[config.mk]
export PLATFORM = ihp-sg13g2
export DESIGN_NAME = pc_redirect_ctrl_flat
export DESIGN_NICKNAME = d
export VERILOG_FILES = /design/src/rtl/pc_redirect_if.sv /design/src/rtl/pc_redirect_ctrl.sv /design/src/flat_wrapper.sv
export SDC_FILE = /design/constraint.sdc
export NUM_CORES = 1
export LEC_CHECK = 0
export BUFFER_PORTS_ARGS = -buffer_cell sg13g2_buf_4
export CORE_ASPECT_RATIO = 0.6
export CORE_MARGIN = 17
export CORE_UTILIZATION = 51
export DETAILED_ROUTE_END_ITERATION = 7
export GPL_ROUTABILITY_DRIVEN = 0
export PLACE_DENSITY = 0.83
export REMOVE_ABC_BUFFERS = 1
export SLEW_MARGIN = 10
export SYNTH_ARGS = -nofsm -noshare
export SYNTH_HDL_FRONTEND = slang
export SYNTH_SLANG_ARGS = --single-unit
[constraint.sdc]
create_clock -name clk -period 2.1 [get_ports clk]
set_clock_uncertainty 0.05 [all_clocks]
set_input_delay 0.63 -clock clk [delete_from_list [all_inputs] [get_ports clk]]
set_output_delay 0.63 -clock clk [all_outputs]
set_load 0.05 [all_outputs]
[src/rtl/pc_redirect_if.sv]
// EXE/IF-side signal bundle for the PC redirect unit.
// The master side drives the EXE/IF inputs. The slave side is the redirect controller.
interface pc_redirect_if #(
  parameter int XLEN = 32
);
  logic            ex_valid;
  logic [6:0]      opcode_ex;
  logic            branch_taken;
  logic [XLEN-1:0] pc_jump;
  logic [XLEN-1:0] alu_result;
  logic            fetch_ready;
  logic            redirect_valid;
  logic [XLEN-1:0] redirect_pc;
  logic            flush_if_id;
  logic            flush_id_ex;
  logic            misalign_exc;
  logic [XLEN-1:0] misalign_addr;
  logic            busy;

  modport master (
    output ex_valid, opcode_ex, branch_taken, pc_jump, alu_result, fetch_ready,
    input  redirect_valid, redirect_pc, flush_if_id, flush_id_ex,
           misalign_exc, misalign_addr, busy
  );

  modport slave (
    input  ex_valid, opcode_ex, branch_taken, pc_jump, alu_result, fetch_ready,
    output redirect_valid, redirect_pc, flush_if_id, flush_id_ex,
           misalign_exc, misalign_addr, busy
  );
endinterface

[src/rtl/pc_redirect_ctrl.sv]
// EXE/IF control-flow redirect unit: selects and aligns the jump/branch target,
// holds it until fetch accepts it, then squashes IF/ID work for FLUSH_CYCLES cycles.
module pc_redirect_ctrl #(
  parameter int XLEN         = 32,
  parameter int FLUSH_CYCLES = 2,
  parameter int IALIGN       = 32
) (
  input logic          clk,
  input logic          rst,
  pc_redirect_if.slave bus
);
  localparam logic [6:0] OP_JAL    = 7'b1101111;
  localparam logic [6:0] OP_JALR   = 7'b1100111;
  localparam logic [6:0] OP_BRANCH = 7'b1100011;
  localparam int CNT_W = (FLUSH_CYCLES > 1) ? $clog2(FLUSH_CYCLES) : 1;

  typedef enum logic [1:0] {IDLE, PENDING, FLUSH} state_e;

  state_e            state_q, state_d;
  logic [CNT_W-1:0]  cnt_q, cnt_d;
  logic              redirect_valid_q, redirect_valid_d;
  logic [XLEN-1:0]   redirect_pc_q, redirect_pc_d;
  logic              flush_if_id_q, flush_if_id_d;
  logic              flush_id_ex_q, flush_id_ex_d;
  logic              misalign_exc_q, misalign_exc_d;
  logic [XLEN-1:0]   misalign_addr_q, misalign_addr_d;

  logic              is_jalr;
  logic              req;
  logic              misaligned;
  logic [XLEN-1:0]   target_raw;
  logic [XLEN-1:0]   target;

  always_comb begin
    is_jalr    = (bus.opcode_ex == OP_JALR);
    req        = bus.ex_valid & ((bus.opcode_ex == OP_JAL) | is_jalr |
                                 ((bus.opcode_ex == OP_BRANCH) & bus.branch_taken));
    target_raw = is_jalr ? bus.alu_result : bus.pc_jump;
    target     = {target_raw[XLEN-1:1], target_raw[0] & ~is_jalr};
    // With 16-bit alignment bit 0 is already clear for every source, so nothing can trap.
    misaligned = (IALIGN == 32) ? target[1] : 1'b0;
  end

  always_comb begin
    state_d          = state_q;
    cnt_d            = cnt_q;
    redirect_valid_d = redirect_valid_q;
    redirect_pc_d    = redirect_pc_q;
    flush_if_id_d    = flush_if_id_q;
    flush_id_ex_d    = 1'b0;
    misalign_exc_d   = 1'b0;
    misalign_addr_d  = misalign_addr_q;
    case (state_q)
      IDLE: begin
        redirect_valid_d = 1'b0;
        flush_if_id_d    = 1'b0;
        if (req) begin
          if (misaligned) begin
            misalign_exc_d  = 1'b1;
            misalign_addr_d = target;
          end else begin
            state_d          = PENDING;
            redirect_valid_d = 1'b1;
            redirect_pc_d    = target;
            flush_if_id_d    = 1'b1;
            flush_id_ex_d    = 1'b1;
          end
        end
      end
      PENDING: begin
        if (bus.fetch_ready) begin
          redirect_valid_d = 1'b0;
          flush_if_id_d    = 1'b1;
          // A single flush cycle is covered by the registered flush in the first IDLE cycle.
          if (FLUSH_CYCLES == 1) begin
            state_d = IDLE;
          end else begin
            state_d = FLUSH;
            cnt_d   = CNT_W'(FLUSH_CYCLES - 1);
          end
        end
      end
      FLUSH: begin
        if (cnt_q == '0) begin
          state_d       = IDLE;
          flush_if_id_d = 1'b0;
        end else begin
          cnt_d = cnt_q - CNT_W'(1);
        end
      end
      default: state_d = IDLE;
    endcase
  end

  always_ff @(posedge clk) begin
    if (rst) begin
      state_q          <= IDLE;
      cnt_q            <= '0;
      redirect_valid_q <= 1'b0;
      redirect_pc_q    <= '0;
      flush_if_id_q    <= 1'b0;
      flush_id_ex_q    <= 1'b0;
      misalign_exc_q   <= 1'b0;
      misalign_addr_q  <= '0;
    end else begin
      state_q          <= state_d;
      cnt_q            <= cnt_d;
      redirect_valid_q <= redirect_valid_d;
      redirect_pc_q    <= redirect_pc_d;
      flush_if_id_q    <= flush_if_id_d;
      flush_id_ex_q    <= flush_id_ex_d;
      misalign_exc_q   <= misalign_exc_d;
      misalign_addr_q  <= misalign_addr_d;
    end
  end

  assign bus.redirect_valid = redirect_valid_q;
  assign bus.redirect_pc    = redirect_pc_q;
  assign bus.flush_if_id    = flush_if_id_q;
  assign bus.flush_id_ex    = flush_id_ex_q;
  assign bus.misalign_exc   = misalign_exc_q;
  assign bus.misalign_addr  = misalign_addr_q;
  assign bus.busy           = (state_q != IDLE);
endmodule

[src/flat_wrapper.sv]
// flat-port wrapper written by rule: the top's interface ports become plain ports
module pc_redirect_ctrl_flat 
#(
  parameter int XLEN         = 32,
  parameter int FLUSH_CYCLES = 2,
  parameter int IALIGN       = 32
)
  (clk, rst, bus_ex_valid, bus_opcode_ex, bus_branch_taken, bus_pc_jump, bus_alu_result, bus_fetch_ready, bus_redirect_valid, bus_redirect_pc, bus_flush_if_id, bus_flush_id_ex, bus_misalign_exc, bus_misalign_addr, bus_busy);
  pc_redirect_if #(.XLEN(XLEN)) bus_i ();
  input logic clk;
  input logic rst;
  input wire logic [$bits(bus_i.ex_valid)-1:0] bus_ex_valid;
  input wire logic [$bits(bus_i.opcode_ex)-1:0] bus_opcode_ex;
  input wire logic [$bits(bus_i.branch_taken)-1:0] bus_branch_taken;
  input wire logic [$bits(bus_i.pc_jump)-1:0] bus_pc_jump;
  input wire logic [$bits(bus_i.alu_result)-1:0] bus_alu_result;
  input wire logic [$bits(bus_i.fetch_ready)-1:0] bus_fetch_ready;
  output wire logic [$bits(bus_i.redirect_valid)-1:0] bus_redirect_valid;
  output wire logic [$bits(bus_i.redirect_pc)-1:0] bus_redirect_pc;
  output wire logic [$bits(bus_i.flush_if_id)-1:0] bus_flush_if_id;
  output wire logic [$bits(bus_i.flush_id_ex)-1:0] bus_flush_id_ex;
  output wire logic [$bits(bus_i.misalign_exc)-1:0] bus_misalign_exc;
  output wire logic [$bits(bus_i.misalign_addr)-1:0] bus_misalign_addr;
  output wire logic [$bits(bus_i.busy)-1:0] bus_busy;
  assign bus_i.ex_valid = bus_ex_valid;
  assign bus_i.opcode_ex = bus_opcode_ex;
  assign bus_i.branch_taken = bus_branch_taken;
  assign bus_i.pc_jump = bus_pc_jump;
  assign bus_i.alu_result = bus_alu_result;
  assign bus_i.fetch_ready = bus_fetch_ready;
  assign bus_redirect_valid = bus_i.redirect_valid;
  assign bus_redirect_pc = bus_i.redirect_pc;
  assign bus_flush_if_id = bus_i.flush_if_id;
  assign bus_flush_id_ex = bus_i.flush_id_ex;
  assign bus_misalign_exc = bus_i.misalign_exc;
  assign bus_misalign_addr = bus_i.misalign_addr;
  assign bus_busy = bus_i.busy;
  pc_redirect_ctrl #(.XLEN(XLEN), .FLUSH_CYCLES(FLUSH_CYCLES), .IALIGN(IALIGN)) u_core (.clk(clk), .rst(rst), .bus(bus_i));
endmodule
[ihp-sg13g2_excerpts/config.mk]
# Excerpt of ihp-sg13g2/config.mk
# A value set with ?= is a default, which the design's own settings replace.
export DONT_USE_CELLS += \
sg13g2_lgcp_1 \
sg13g2_sighold \
sg13g2_slgcp_1 \
sg13g2_dfrbp_2
export IO_PLACER_V ?= Metal2
export IO_PLACER_H ?= Metal3
export CORE_MARGIN ?= 17.5
export PLACE_DENSITY ?= 0.65
export MIN_ROUTING_LAYER    ?= Metal2
export MAX_ROUTING_LAYER    ?= Metal5
[ihp-sg13g2_excerpts/tech.lef]
# Excerpt of ihp-sg13g2/lef/sg13g2_tech.lef
LAYER Metal1
  TYPE ROUTING ;
  DIRECTION HORIZONTAL ;
  PITCH 0.42 ;
  WIDTH 0.16 ;
END Metal1
LAYER Metal2
  TYPE ROUTING ;
  DIRECTION VERTICAL ;
  PITCH 0.48 ;
  WIDTH 0.20 ;
END Metal2
LAYER Metal3
  TYPE ROUTING ;
  DIRECTION HORIZONTAL ;
  PITCH 0.42 ;
  WIDTH 0.20 ;
END Metal3
LAYER Metal4
  TYPE ROUTING ;
  DIRECTION VERTICAL ;
  PITCH 0.48 ;
  WIDTH 0.20 ;
END Metal4
LAYER Metal5
  TYPE ROUTING ;
  DIRECTION HORIZONTAL ;
  PITCH 0.42 ;
  WIDTH 0.20 ;
END Metal5
# Excerpt of ihp-sg13g2/lef/sg13g2_stdcell.lef
SITE CoreSite
  CLASS CORE ;
  SIZE 0.48 BY 3.78 ;
END CoreSite
[ihp-sg13g2_excerpts/setRC.tcl]
# Excerpt of ihp-sg13g2/setRC.tcl
# Resistance in kohm and capacitance in pF, per um of wire. Final timing uses extracted values instead.
set_layer_rc -layer Metal2 -resistance 2.53519E-03 -capacitance 1.69121E-04
set_layer_rc -layer Metal3 -resistance 1.54329E-03 -capacitance 1.82832E-04
set_layer_rc -layer Metal4 -resistance 6.31424E-04 -capacitance 1.66454E-04
set_layer_rc -layer Metal5 -resistance 6.84051E-04 -capacitance 8.57431E-05
set_wire_rc -signal -resistance 2.07259E-03 -capacitance 1.73072E-04
set_wire_rc -clock -resistance 2.48603E-03 -capacitance 1.44812E-04
[ihp-sg13g2_excerpts/cells.lib]
/* Parts of the Liberty data used for synthesis and timing (excerpt, values as in the source). It
   holds, for a selection of cell families, the type with the most total area after synthesis of the
   first run. It also covers part of the worst setup path after synthesis of the first run. Some of
   that path's arcs have their delay table, in full. The other tables are samples, cut to their
   first index points. Other cells, attributes and tables are omitted. */
/* ihp-sg13g2/lib/sg13g2_stdcell_typ_1p20V_25C.lib */
library (sg13g2_stdcell_typ_1p20V_25C) {
  delay_model : table_lookup;
  capacitive_load_unit (1,pf);
  leakage_power_unit : "1pW";
  time_unit : "1ns";
  voltage_unit : "1V";
  nom_temperature : 25;
  nom_voltage : 1.2;
  operating_conditions (sg13g2_stdcell_typ_1p20V_25C) {
    process : 1;
    temperature : 25;
    voltage : 1.2;
  }
  power_lut_template (POWER_7x7ds1) {
    variable_1 : input_transition_time;
    variable_2 : total_output_net_capacitance;
  }
  lu_table_template (TIMING_DELAY_7x7ds1) {
    variable_1 : input_net_transition;
    variable_2 : total_output_net_capacitance;
  }
  power_lut_template (passive_POWER_7x1ds1) {
    variable_1 : input_transition_time;
  }
  cell (sg13g2_a21oi_1) {
    area : 9.072;
    cell_leakage_power : 114.477;
    pin (Y) {
      direction : "output";
      function : "!((A1*A2)+B1)";
      max_capacitance : 0.3;
    }
    pin (A1) {
      direction : "input";
      capacitance : 0.00301392;
    }
    pin (A2) {
      direction : "input";
      capacitance : 0.00304949;
    }
    pin (B1) {
      direction : "input";
      capacitance : 0.00287829;
    }
  }
  cell (sg13g2_buf_8) {
    area : 23.5872;
    cell_leakage_power : 692.69;
    pin (X) {
      direction : "output";
      function : "A";
      max_capacitance : 2.4;
    }
    pin (A) {
      direction : "input";
      capacitance : 0.00856578;
    }
  }
  cell (sg13g2_dfrbpq_1) {
    area : 48.9888;
    cell_leakage_power : 510.516;
    pin (Q) {
      direction : "output";
      function : "IQ";
      max_capacitance : 0.3;
    }
    pin (CLK) {
      direction : "input";
      capacitance : 0.00276968;
      internal_power () {
        rise_power (passive_POWER_7x1ds1) {
          index_1 ("0.0186, 0.0966, 0.174");
          values ( \
            "0.0110468, 0.0106605, 0.0106869" \
          );
        }
      }
    }
    pin (D) {
      direction : "input";
      capacitance : 0.00141962;
    }
    pin (RESET_B) {
      direction : "input";
      capacitance : 0.00508666;
    }
    ff (IQ,IQN) {
      clear : "RESET_B'";
      clocked_on : "CLK";
      next_state : "D";
    }
  }
  cell (sg13g2_mux2_1) {
    area : 18.144;
    cell_leakage_power : 246.339;
    pin (X) {
      direction : "output";
      function : "(!S*A0)+(S*A1)";
      max_capacitance : 0.3;
    }
    pin (A0) {
      direction : "input";
      capacitance : 0.00278055;
    }
    pin (A1) {
      direction : "input";
      capacitance : 0.00288461;
    }
    pin (S) {
      direction : "input";
      capacitance : 0.00505031;
    }
  }
  cell (sg13g2_nand4_1) {
    area : 10.8864;
    pin (Y) {
      direction : "output";
      function : "!(A*B*C*D)";
      max_capacitance : 0.3;
      timing () {
        related_pin : "D";
        timing_sense : negative_unate;
        timing_type : combinational;
        cell_fall (TIMING_DELAY_7x7ds1) {
          index_1 ("0.0186, 0.0966, 0.174, 0.3294, 0.6408, 1.263, 2.5074");
          index_2 ("0.001, 0.0234, 0.039, 0.0648, 0.108, 0.18, 0.3");
          values ( \
            "0.0829563, 0.26089, 0.383439, 0.585524, 0.924268, 1.4886, 2.429", \
            "0.108794, 0.289985, 0.412895, 0.615797, 0.954387, 1.51909, 2.45905", \
            "0.1265, 0.313436, 0.436884, 0.639755, 0.978807, 1.54337, 2.48389", \
            "0.15249, 0.354015, 0.480567, 0.684932, 1.02435, 1.58912, 2.53059", \
            "0.187634, 0.422377, 0.557601, 0.77073, 1.11463, 1.68012, 2.62139", \
            "0.228723, 0.531543, 0.685669, 0.918641, 1.28188, 1.86062, 2.80524", \
            "0.284925, 0.693449, 0.885356, 1.15815, 1.56272, 2.18255, 3.1595" \
          );
        }
      }
    }
    pin (A) {
      direction : "input";
      capacitance : 0.00287103;
    }
    pin (B) {
      direction : "input";
      capacitance : 0.00301034;
    }
    pin (C) {
      direction : "input";
      capacitance : 0.00302907;
    }
    pin (D) {
      direction : "input";
      capacitance : 0.00299934;
    }
  }
  cell (sg13g2_nor2_1) {
    area : 7.2576;
    cell_leakage_power : 82.9235;
    pin (Y) {
      direction : "output";
      function : "!(A+B)";
      max_capacitance : 0.3;
      timing () {
        related_pin : "B";
        timing_sense : negative_unate;
        timing_type : combinational;
        cell_fall (TIMING_DELAY_7x7ds1) {
          index_1 ("0.0186, 0.0966, 0.174, 0.3294, 0.6408, 1.263, 2.5074");
          index_2 ("0.001, 0.0234, 0.039, 0.0648, 0.108, 0.18, 0.3");
          values ( \
            "0.0219387, 0.0737406, 0.108211, 0.165142, 0.260506, 0.419373, 0.68405", \
            "0.0431965, 0.119781, 0.157191, 0.215366, 0.310773, 0.469518, 0.734276", \
            "0.0545436, 0.154157, 0.198188, 0.261703, 0.359724, 0.518755, 0.783124", \
            "0.0688692, 0.205559, 0.262306, 0.339533, 0.449556, 0.615191, 0.880689", \
            "0.0873237, 0.280785, 0.358076, 0.459941, 0.597672, 0.790102, 1.0737", \
            "0.10902, 0.384406, 0.495475, 0.63532, 0.822689, 1.06863, 1.40788", \
            "0.131103, 0.515321, 0.67762, 0.882984, 1.14255, 1.48329, 1.92656" \
          );
        }
      }
      internal_power () {
        related_pin : "B";
        rise_power (POWER_7x7ds1) {
          index_1 ("0.0186, 0.0966");
          index_2 ("0.001, 0.0234");
          values ( \
            "0.00214703, 0.00254861", \
            "0.00206685, 0.00230515" \
          );
        }
      }
    }
    pin (A) {
      direction : "input";
      capacitance : 0.00304068;
    }
    pin (B) {
      direction : "input";
      capacitance : 0.00291906;
    }
  }
  cell (sg13g2_or2_1) {
    area : 9.072;
    pin (X) {
      direction : "output";
      function : "(A+B)";
      max_capacitance : 0.3;
      timing () {
        related_pin : "B";
        timing_sense : positive_unate;
        timing_type : combinational;
        cell_fall (TIMING_DELAY_7x7ds1) {
          index_1 ("0.0186, 0.0966, 0.174, 0.3294, 0.6408, 1.263, 2.5074");
          index_2 ("0.001, 0.0234, 0.039, 0.0648, 0.108, 0.18, 0.3");
          values ( \
            "0.0860163, 0.150795, 0.186651, 0.244755, 0.340859, 0.500857, 0.767174", \
            "0.117977, 0.183621, 0.219802, 0.277703, 0.373874, 0.533891, 0.800031", \
            "0.140645, 0.207804, 0.244218, 0.302437, 0.398807, 0.558768, 0.825166", \
            "0.173712, 0.24389, 0.280525, 0.338969, 0.435678, 0.595908, 0.862273", \
            "0.219241, 0.296161, 0.333912, 0.39195, 0.488291, 0.648049, 0.914875", \
            "0.278542, 0.368128, 0.406942, 0.465618, 0.561354, 0.720658, 0.987016", \
            "0.355177, 0.464747, 0.507278, 0.568846, 0.667107, 0.827075, 1.09223" \
          );
        }
      }
    }
    pin (A) {
      direction : "input";
      capacitance : 0.00246875;
    }
    pin (B) {
      direction : "input";
      capacitance : 0.00229712;
    }
  }
}
Use of the excerpt's cells after synthesis of the first run

Cells by type:

| cell type                     | count | area of all instances (um^2) |
|---|---|---|
| dfrbpq_1                      | 70    | 3429.2 |
| nor2_1                        | 126   | 914.5 |
| mux2_1                        | 33    | 598.8 |
| buf_8                         | 9     | 212.3 |
| a21oi_1                       | 8     | 72.6 |
| nand4_1                       | 3     | 32.7 |
| or2_1                         | 1     | 9.1 |
| types not in the excerpt (13) | 108   | 1177.5 |
| total                         | 358   | 6446.6 |

Slew, load and delay along the worst setup path after synthesis of the first run

Ideal clock, no wire load.

Path kind: input port to flip-flop
Input arrival: 0.6300 ns

Arcs:

| cell type | timing arc | edge in and out | input transition (ns) | fanout | load capacitance (pF) | arc delay (ns) |
|---|---|---|---|---|---|---|
| nand4_1   | D->Y       | rise->fall      | 0.0000                | 3      | 0.0105                | 0.1519 |
| or2_1     | B->X       | fall->fall      | 0.1490                | 3      | 0.0145                | 0.1736 |
| nor4_2    | B->Y       | fall->rise      | 0.0638                | 5      | 0.0322                | 0.3088 |
| buf_8     | A->X       | rise->rise      | 0.3289                | 10     | 0.0300                | 0.1662 |
| nor2_1    | B->Y       | rise->fall      | 0.0423                | 1      | 0.0058                | 0.0410 |
| nor3_2    | B->Y       | fall->rise      | 0.0645                | 1      | 0.0014                | 0.0810 |

Arrival: 1.5525 ns
Required time: 1.9219 ns
Setup slack: 0.3694 ns

==> metrics, run 1 <==
Tot GR Track Use 9.48%; Resized cells post-CTS 0; max-fanout violation count 1; hold_buf cts 0; Cell Count Post-Placement 583; Die Wd 179 um; largest net degree at the start of global routing 17; synthesized flop and latch total 70; CP max FO 8; chip height 121 um; fin crit share 82.7%; pwr/cell area 369 nW/um^2; Synth Flop Type dfrbpq_1; violated checks fanout limit; initial antenna violation count 0; wl on Metal2 7720 um; DRT Wirelength 15,000 um; Post-DP HPWL 12,400 um; die area 21,700 um^2; DR WL Metal3 7060 um; synthesized area 6450 um^2; RSZ-0062 raised after global routing false; crit path DAT 1850 ps; Clock Pin Slew Worst Setup and Hold Paths 30 ps; largest area contributor in the netlist dfrbpq_1; clk sinks 70; max-cap violation count 0; vias in the first global route 3,374; Peak VDD IR 10,000 uV; FF-to-FF path depth 7; DR top layer Metal4; endpoint class of the critical path register; Well-Tap Cells 0; first drt pass iteration count 4; ANT nets after route 0; Diodes inserted 0; vias 3,080; R2R Path End u_core.bus.misalign_addr[19]; vias per cell 5.05; area share of the largest cell type after synthesis 53.2%; Setup-failing EPs final 0; core area 12,000 um^2; Worst Hold Class reg -> reg; Synth Instances 358; run status complete, but fails checks; Port Buffers 142; worst setup path category in -> reg; Worst-Margin Slew 444 ps; highest clock rate 0.576 GHz; area added between synthesis and finish 52.0%; root buf cell buf_8; Tmin final 1740 ps; Hold Crit Start u_core.bus.misalign_addr[1]; Final Slew Violations 0; first-iteration detailed-routing DRC count 114; Post CTS Setup Buffer Count 0; detailed-route wire length per cell 24.6 um; WL Metal4 237 um; Power Total 3.61 mW; Yosys warnings 1; share of layout cells above drive strength 1 33.3%; row count 22; Mean Syn Cell Area 18.0 um^2; hold path cells 2; worst r2r src u_core.state_q[1]; fill count 442; I/O pin total 145; R2R setup slack 620 ps; CTS tree built; worst hold endpoint u_core.bus.misalign_addr[1]; total gr overflow 0; H-tree depth 4; Num CTS Buffers 17; WP data required 2210 ps; Distinct cells, synth 20; sequential share of the synthesized area 53.2%; Pleak 230 nW; CTS Buffer Depth 2; final hold viol count 0; first-pass GRT wire length 22,800 um; final std cells w/o fill 610; initial core utilization 53.7%; largest cells by area after synthesis dfrbpq_1, nor2_1, mux2_1; max_slew headroom 82.3%; Worst setup SP type primary input; # DRC 0; clock latency on the worst-skew pair 290 ps; NumNets Final 678
==> state kept, by name, summed over array words and instances, names as in the netlist <==
| register | count |
|---|---|
| u_core.bus.flush_id_ex | 1 |
| u_core.state_q | 2 |
| u_core.cnt_q | 1 |
| u_core.bus.flush_if_id | 1 |
| u_core.bus.misalign_addr | 32 |
| u_core.bus.misalign_exc | 1 |
| u_core.bus.redirect_pc | 31 |
| u_core.bus.redirect_valid | 1 |
==> cell type report <==
| cell class | instances | area, um^2 | area share [%] |
|---|---|---|---|
| Clock buffer | 17 | 749 | 7.65 |
| Multi-Input combinational cell | 253 | 2630 | 26.8 |
| Inverter | 7 | 38.1 | 0.389 |
| Clock inverter | 10 | 54.4 | 0.556 |
| Tie cell | 71 | 515 | 5.26 |
| Sequential cell | 70 | 3430 | 35.0 |
| Timing Repair Buffer | 182 | 2380 | 24.3 |
==> worst max-delay path, cell delays in order <==
cell and delay [ps]:
buf_4 60, nand2b_1 160, mux2_1 210, nand4_1 410, buf_4 210, nor2_1 100
nor3_1 70
==> logic make-up (layout without fill, tap and decap cells) <==
family | count (synthesis) | after routing | synth area share [%]
compound gates | 12 | 12 | 1.75
buf+inv | 33 | 216 | 5.80
flops | 70 | 70 | 53.2
mux | 33 | 33 | 9.29
other cells | 2 | 71 | 0.225
simple gates | 208 | 208 | 29.7
==> per-layer routing <==
metal	track usage (%)	vias to the layer above
Metal5	0	-
Metal4	0.171	0
Metal3	15.8	49
Metal2	22.8	1365
Metal1	-	1666
==> synth_stat cells (3+ instances only) <==
| cell type | number |
|---|---|
| nor2_1 | 126 |
| nor3_2 | 31 |
| nand3b_1 | 3 |
| nor2b_1 | 3 |
| inv_1 | 7 |
| o21ai_1 | 3 |
| buf_8 | 9 |
| nand2_1 | 4 |
| buf_1 | 17 |
| a21oi_1 | 8 |
| nand4_1 | 3 |
| dfrbpq_1 | 70 |
| nor3_1 | 33 |
| mux2_1 | 33 |
==> worst max-delay path by stage <==
stage | cells after the start | slack (ps) | to | start
3_3_place_gp | 7 | 130 | u_core.bus.misalign_addr[24] | bus_opcode_ex[3]
2_1_floorplan | 5 | -130 | u_core.bus.redirect_pc[17] | bus_opcode_ex[5]
6_report | 7 | 360 | u_core.bus.misalign_addr[19] | bus_opcode_ex[3]
3_5_place_dp | 7 | 80 | u_core.bus.misalign_addr[19] | bus_opcode_ex[3]
4_1_cts | 7 | 380 | u_core.bus.misalign_addr[19] | bus_opcode_ex[3]
5_1_grt | 7 | 260 | u_core.bus.misalign_addr[19] | bus_opcode_ex[3]
==> metrics by stage <==
stage	hold WS, ps	util, %	worst slack, ps	TNS [ps]	area, um^2
after global placement	234	74.9	128	0	8990
after floorplan	221	-	-132	-7410	6610
after CTS	246	81.5	380	0	9800
after global routing	264	81.5	261	0	9800
after detailed placement	236	74.9	81.3	0	8990
final	249	81.5	364	0	9800
==> placed cells by master (no fill, tap or decap) <==
master and n:
buf_4 144, nor2_1 126, dfrbpq_1 70, tiehi 70, mux2_1 33, nor3_1 33
nor3_2 31, buf_1 29, inv_1 17, buf_16 16, buf_2 9, a21oi_1 8
nand2_1 4, nand4_1 3, nand3b_1 3, nor2b_1 3, o21ai_1 3, nand2b_1 2
nor4_2 2, or2_1 1, a21o_1 1, tielo 1, buf_8 1
==> power breakdown <==
part	internal, mW	switching [mW]
Combinational	0.0968	0.0824
Clock	1.15	0.466
Sequential	1.81	0.00239
Note: power is estimated with default switching activity, not from simulation.
==> run 2, diff against run 1 <==
--- a/config.mk
+++ b/config.mk
@@ -5,13 +5,14 @@
 export SDC_FILE = /design/constraint.sdc
 export NUM_CORES = 1
 export LEC_CHECK = 0
+export ABC_AREA = 1
 export BUFFER_PORTS_ARGS = -buffer_cell sg13g2_buf_4
 export CORE_ASPECT_RATIO = 0.6
 export CORE_MARGIN = 17
-export CORE_UTILIZATION = 51
+export CORE_UTILIZATION = 47
 export DETAILED_ROUTE_END_ITERATION = 7
 export GPL_ROUTABILITY_DRIVEN = 0
-export PLACE_DENSITY = 0.83
+export PLACE_DENSITY = 0.79
 export REMOVE_ABC_BUFFERS = 1
 export SLEW_MARGIN = 10
 export SYNTH_ARGS = -nofsm -noshare
==> constraint.sdc (replaced) <==
create_clock -name clk -period 1.5 [get_ports clk]
set_clock_uncertainty 0.05 [all_clocks]
set_input_delay 0.45 -clock clk [delete_from_list [all_inputs] [get_ports clk]]
set_output_delay 0.45 -clock clk [all_outputs]
set_load 0.05 [all_outputs]
==> metrics, run 2 <==
detailed-route wire length per cell 22.3 um (-9.4%); Distinct cells, synth 19 (-5.0%); first drt pass iteration count 4 (unchanged); vias per cell 4.91 (-2.8%); WP data required 1630 ps (-580 ps); max_slew headroom 92.5% (+10 points); largest area contributor in the netlist dfrbpq_1; die area 25,700 um^2 (+18%); most frequent cells in the layout buf_4, nand2_1, nand3_1; Die Wd 196 um (+9.3%); crit path DAT 1570 ps (-280 ps); Well-Tap Cells 0 (unchanged); Synth Instances 557 (+56%); initial core utilization 48.5% (-5.2 points); Synth top cells by count nand2_1, nand3_1, dfrbpq_1; sequential share of the synthesized area 46.4% (-6.8 points); Power Total 5.16 mW (+43%); highest clock rate 0.691 GHz; synthesized area 7390 um^2 (+15%); DRT Wirelength 18,600 um (+24%); worst setup path category in -> reg; root buf cell buf_8; Yosys warnings 1 (unchanged); row count 25 (+14%); clock latency on the worst-skew pair 290 ps (about the same); Final Slew Violations 0 (unchanged); fill count 682 (+54%); clk sinks 70 (unchanged); fin crit share 96.5%; Num CTS Buffers 17 (unchanged); max reg flops 32 (unchanged); Setup-failing EPs final 0 (unchanged); GR Metal4 Demand/Resource 0% (-0.17 points); endpoint class of the critical path register; worst path cell trace buf_4 > nand2_1 > nor2_1 > buf_2 > buf_1 > nand2_2 > nand2_1 > nand2_2 > nand2_2 > buf_2 > buf_4 > nand2b_1 > nor2b_1; Fin Hold WS 250 ps (+1.37 ps); CTS Buffer Depth 2 (unchanged); I/O pin total 145 (unchanged); Worst setup SP type primary input; chip height 131 um (+8.3%); # DRC 0 (unchanged); Tmin final 1450 ps; layer with the highest usage Metal2; Max stage delay on crit path 150 ps (-260 ps); total gr overflow 0 (unchanged); largest net degree at the start of global routing 17 (unchanged); max-cap violation count 0 (unchanged); CP max FO 8 (unchanged); Synth Flop Type dfrbpq_1; Tot GR Track Use 9.88% (+0.40 points); pwr/cell area 457 nW/um^2 (+24%); Post-DP HPWL 15,400 um (+24%); largest cells by area after synthesis dfrbpq_1, nand2_1, nand3_1; CP delay by family, top buffers and inverters; most common cell after layout, fill and taps aside buf_4; Metal3 Usage GRT 16.9% (+1.1 points); final hold viol count 0 (unchanged); slowest CP cell buf_4; area share of the largest cell type after synthesis 46.4% (-6.8 points); Mean Syn Cell Area 13.3 um^2 (-26%); Worst Hold Class reg -> reg; top-count cell post-synth nand2_1; Worst-Margin Slew 187 ps (-257 ps); violated checks fanout limit; ANT nets after route 0 (unchanged); max-fanout violation count 1 (unchanged); synthesized flop and latch total 70 (unchanged); initial antenna violation count 0 (unchanged); Pleak 350 nW (+52%); share of layout cells above drive strength 1 25.9% (-7.4 points); vias 4,093 (+33%); Port Buffers 142 (unchanged); CTS tree built; Peak VDD IR 4500 uV (-55%); Clock Pin Slew Worst Setup and Hold Paths 30 ps (about the same); H-tree depth 4 (unchanged); area added between synthesis and finish 52.8%; Diodes inserted 0 (unchanged); core area 15,200 um^2 (+27%); first-iteration detailed-routing DRC count 217 (+90%); run status complete, but fails checks; Bufs and invs on worst path 5 (+3); vias in the first global route 4,255 (+26%); NumNets Final 902 (+33%); cell mode on critical path nand2_2; first-pass GRT wire length 28,800 um (+26%); GRT Metal2 Usage 23.3% (+0.52 points)
-- run 2: cell type report --
class | instances | area (um^2) | share of cell area (%)
Sequential cell | 70 | 3430 | 30.4
Multi-Input combinational cell | 378 | 3200 | 28.3
Timing Repair Buffer | 220 | 2970 | 26.3
Clock buffer | 17 | 749 | 6.64
Tie cell | 71 | 515 | 4.56
Inverter | 68 | 370 | 3.28
Clock inverter | 10 | 54.4 | 0.482
-- run 2: what timing repair did --
item	CTS	global route
setup buffers	0	1
endpoints found under the setup margin	0	29
resized for setup	0	10
hold buffers	0	0
-- run 2: final timing paths --
| kind | cells past startpoint | slack, ps | endpoint | startpoint |
|---|---|---|---|---|
| max | 13 | 50 | u_core.bus.misalign_addr[5] | bus_opcode_ex[5] |
| min | 2 | 250 | u_core.bus.misalign_addr[1] | u_core.bus.misalign_addr[1] |
| max reg2reg | 9 | 270 | u_core.bus.redirect_pc[16] | u_core.state_q[0] |
| min reg2reg | 2 | 250 | u_core.bus.misalign_addr[1] | u_core.bus.misalign_addr[1] |
-- run 2: worst min-delay path, cell delays in order, from the launching register on --
cell,delay (ps)
dfrbpq_1,180
inv_1,30
a21oi_1,50
-- run 2: report_power, final --
group	internal [mW]	total (mW)	switching, mW
logic	0.174	0.347	0.173
clock network	1.61	2.27	0.654
registers	2.54	2.54	0.00324
total	4.33	5.16	0.830
-- run 2: kinds of logic (layout without fill, tap and decap cells) --
logic type,count (synthesis),in the layout,synth area share [%]
compound gates,11,11,1.35
buf+inv,107,315,10.3
flops,70,70,46.4
other cells,2,71,0.196
simple gates,367,367,41.8
-- run 2: stage by stage --
stage	cell area [um^2]	setup WS, ps	cells	setup TNS (ps)	utilization, %
after detailed placement	10400	-269	806	-13560	68.5
after CTS	11200	29.5	833	0	73.8
final	11300	52.7	834	0	74.1
after floorplan	7500	-2180	587	-135900	-
after global placement	10400	-184	806	-8820	68.5
after global routing	11300	-1.11	834	-1.11	74.1
-- run 2: per-layer routing --
layer	up-vias	wire (um)
Metal5	-	89
Metal4	2	367
Metal3	78	8580
Metal2	1782	9560
Metal1	2231	-
==> run 3, diff against run 2 <==
==> constraint.sdc (replaced) <==
create_clock -name clk -period 1.22 [get_ports clk]
set_clock_uncertainty 0.05 [all_clocks]
set_input_delay 0.366 -clock clk [delete_from_list [all_inputs] [get_ports clk]]
set_output_delay 0.366 -clock clk [all_outputs]
set_load 0.05 [all_outputs]
==> metrics, run 3 (synthesized netlist as in run 2, its figures left out) <==
ANT nets after route 0 (unchanged); Clock Pin Slew Worst Setup and Hold Paths 30 ps (about the same); share of layout cells above drive strength 1 31.4% (+5.5 points); Setup-failing EPs final 57 (+57); area added between synthesis and finish 62.9%; DR WL Metal3 9340 um (+8.8%); vias in the first global route 4,361 (+2.5%); I/O pin total 145 (unchanged); Worst-Margin Slew 240 ps (+52.7 ps); vias per cell 5.06 (+3.2%); clk sinks 70 (unchanged); initial antenna violation count 0 (unchanged); Die Wd 196 um (unchanged); WP data required 1330 ps (-300 ps); CTS tree built; die area 25,700 um^2 (unchanged); hold path cells 3 (+1); RSZ-0062 raised after global routing true; endpoint class of the critical path register; detailed-route wire length per cell 23.5 um (+5.6%); fill count 595 (-13%); worst setup path category in -> reg; chip height 131 um (unchanged); H-tree depth 4 (unchanged); WL Metal4 567 um (+54%); first-iteration detailed-routing DRC count 281 (+29%); hold_buf cts 0 (unchanged); CP max FO 8 (unchanged); most frequent cells in the layout buf_4, nand2_1, nand3_1; fin crit share 107%; violated checks fanout limit, setup timing; max reg flops 32 (unchanged); Well-Tap Cells 0 (unchanged); Tot GR Track Use 9.80% (-0.076 points); vias 4,305 (+5.2%); wl on Metal2 9910 um (+3.6%); Worst setup SP type primary input; setup TNS -1840 ps (-1840 ps); # DRC 0 (unchanged); first-pass GRT wire length 28,700 um (-0.20%); core area 15,200 um^2 (unchanged); max-cap violation count 0 (unchanged); Port Buffers 142 (unchanged); row count 25 (unchanged); Power Total 6.44 mW (+25%); CTS Buffer Depth 2 (unchanged); root buf cell buf_8; crit path DAT 1420 ps (-150 ps); max-fanout violation count 1 (unchanged); Critical path origin bus_opcode_ex[6]; R2R setup slack -70 ps (-340 ps); total gr overflow 0 (unchanged); final hold viol count 0 (unchanged); Num CTS Buffers 17 (unchanged); highest clock rate 0.765 GHz; Peak VDD IR 13,700 uV (+200%); capture point of the worst path u_core.bus.misalign_addr[15]; pwr/cell area 535 nW/um^2 (+17%); Worst Hold Class in -> reg; final setup margin -86.5 ps (-139 ps); Post-DP HPWL 14,800 um (-4.1%); R2R Path End u_core.bus.misalign_addr[15]; DRT Wirelength 20,000 um (+7.6%); Tmin final 1310 ps; first drt pass iteration count 5 (+1); max_slew headroom 90.4% (-2.1 points); Final Slew Violations 0 (unchanged); run status complete, but fails checks; clock latency on the worst-skew pair 290 ps (about the same); most common cell after layout, fill and taps aside buf_4; DR top layer Metal5; largest net degree at the start of global routing 17 (unchanged); initial core utilization 48.5% (unchanged); NumNets Final 918 (+1.8%); Diodes inserted 0 (unchanged); Pleak 330 nW (-5.6%); worst r2r src u_core.state_q[0]; FF-to-FF path depth 8 (-1)
## run 3: metal layers
metal   up-vias  GRT usage [%]
Metal5        -              0
Metal4        8              0
Metal1     2265              -
Metal2     1953           22.2
Metal3       79           17.5
## run 3: worst min-delay path by stage
stage / from / end / slack, ps
after floorplan: u_core.cnt_q / u_core.cnt_q / 230
after global placement: u_core.bus.misalign_addr[1] / u_core.bus.misalign_addr[1] / 240
after detailed placement: u_core.bus.misalign_addr[1] / u_core.bus.misalign_addr[1] / 240
after CTS: bus_fetch_ready / u_core.state_q[1] / 220
after global routing: bus_fetch_ready / u_core.state_q[1] / 230
final: bus_fetch_ready / u_core.state_q[1] / 240
## run 3: power by group
| group | total, mW | switching, mW | internal (mW) |
|---|---|---|---|
| registers | 3.13 | 0.00427 | 3.12 |
| clock network | 2.82 | 0.837 | 1.98 |
| logic | 0.489 | 0.230 | 0.259 |
## run 3: repair_timing
action                     in CTS  in global routing
gates resized for setup        22                 79
hold endpoints to repair        0                  0
setup buffers                  12                  9
gates cloned                    0                  0
setup endpoints to repair      57                 66
pin swaps                       6                 26
## run 3: worst max-delay path, stage by stage
cell and delay, ps:
buf_16 50, nand2_2 50, nor2_2 70, buf_8 90, nand2_2 60, nor3_2 210, nand2_2 170, buf_8 120
buf_16 80, nand2b_1 50, nor2b_2 110
## run 3: layout make-up
class | count | area [um^2] | area share [%]
multi-input cells | 378 | 3320 | 27.6
clock buffers | 17 | 749 | 6.23
tie cells | 71 | 515 | 4.28
flip-flops and latches | 70 | 3430 | 28.5
clock inverters | 10 | 54.4 | 0.452
repair buffers | 236 | 3590 | 29.8
inverters | 68 | 374 | 3.11
## run 3: metrics by stage
stage          hold slack, ps  utilization [%]  std cells  setup slack (ps)  cell area [um^2]
6_report                  243             79.0        850             -86.5             12000
5_1_grt                   234             79.0        850              -148             12000
4_1_cts                   218             75.3        843             -4.91             11500
3_5_place_dp              243             68.4        804              -422             10400
3_3_place_gp              241             68.4        804              -391             10400
2_1_floorplan             234                -        587             -2380              7500
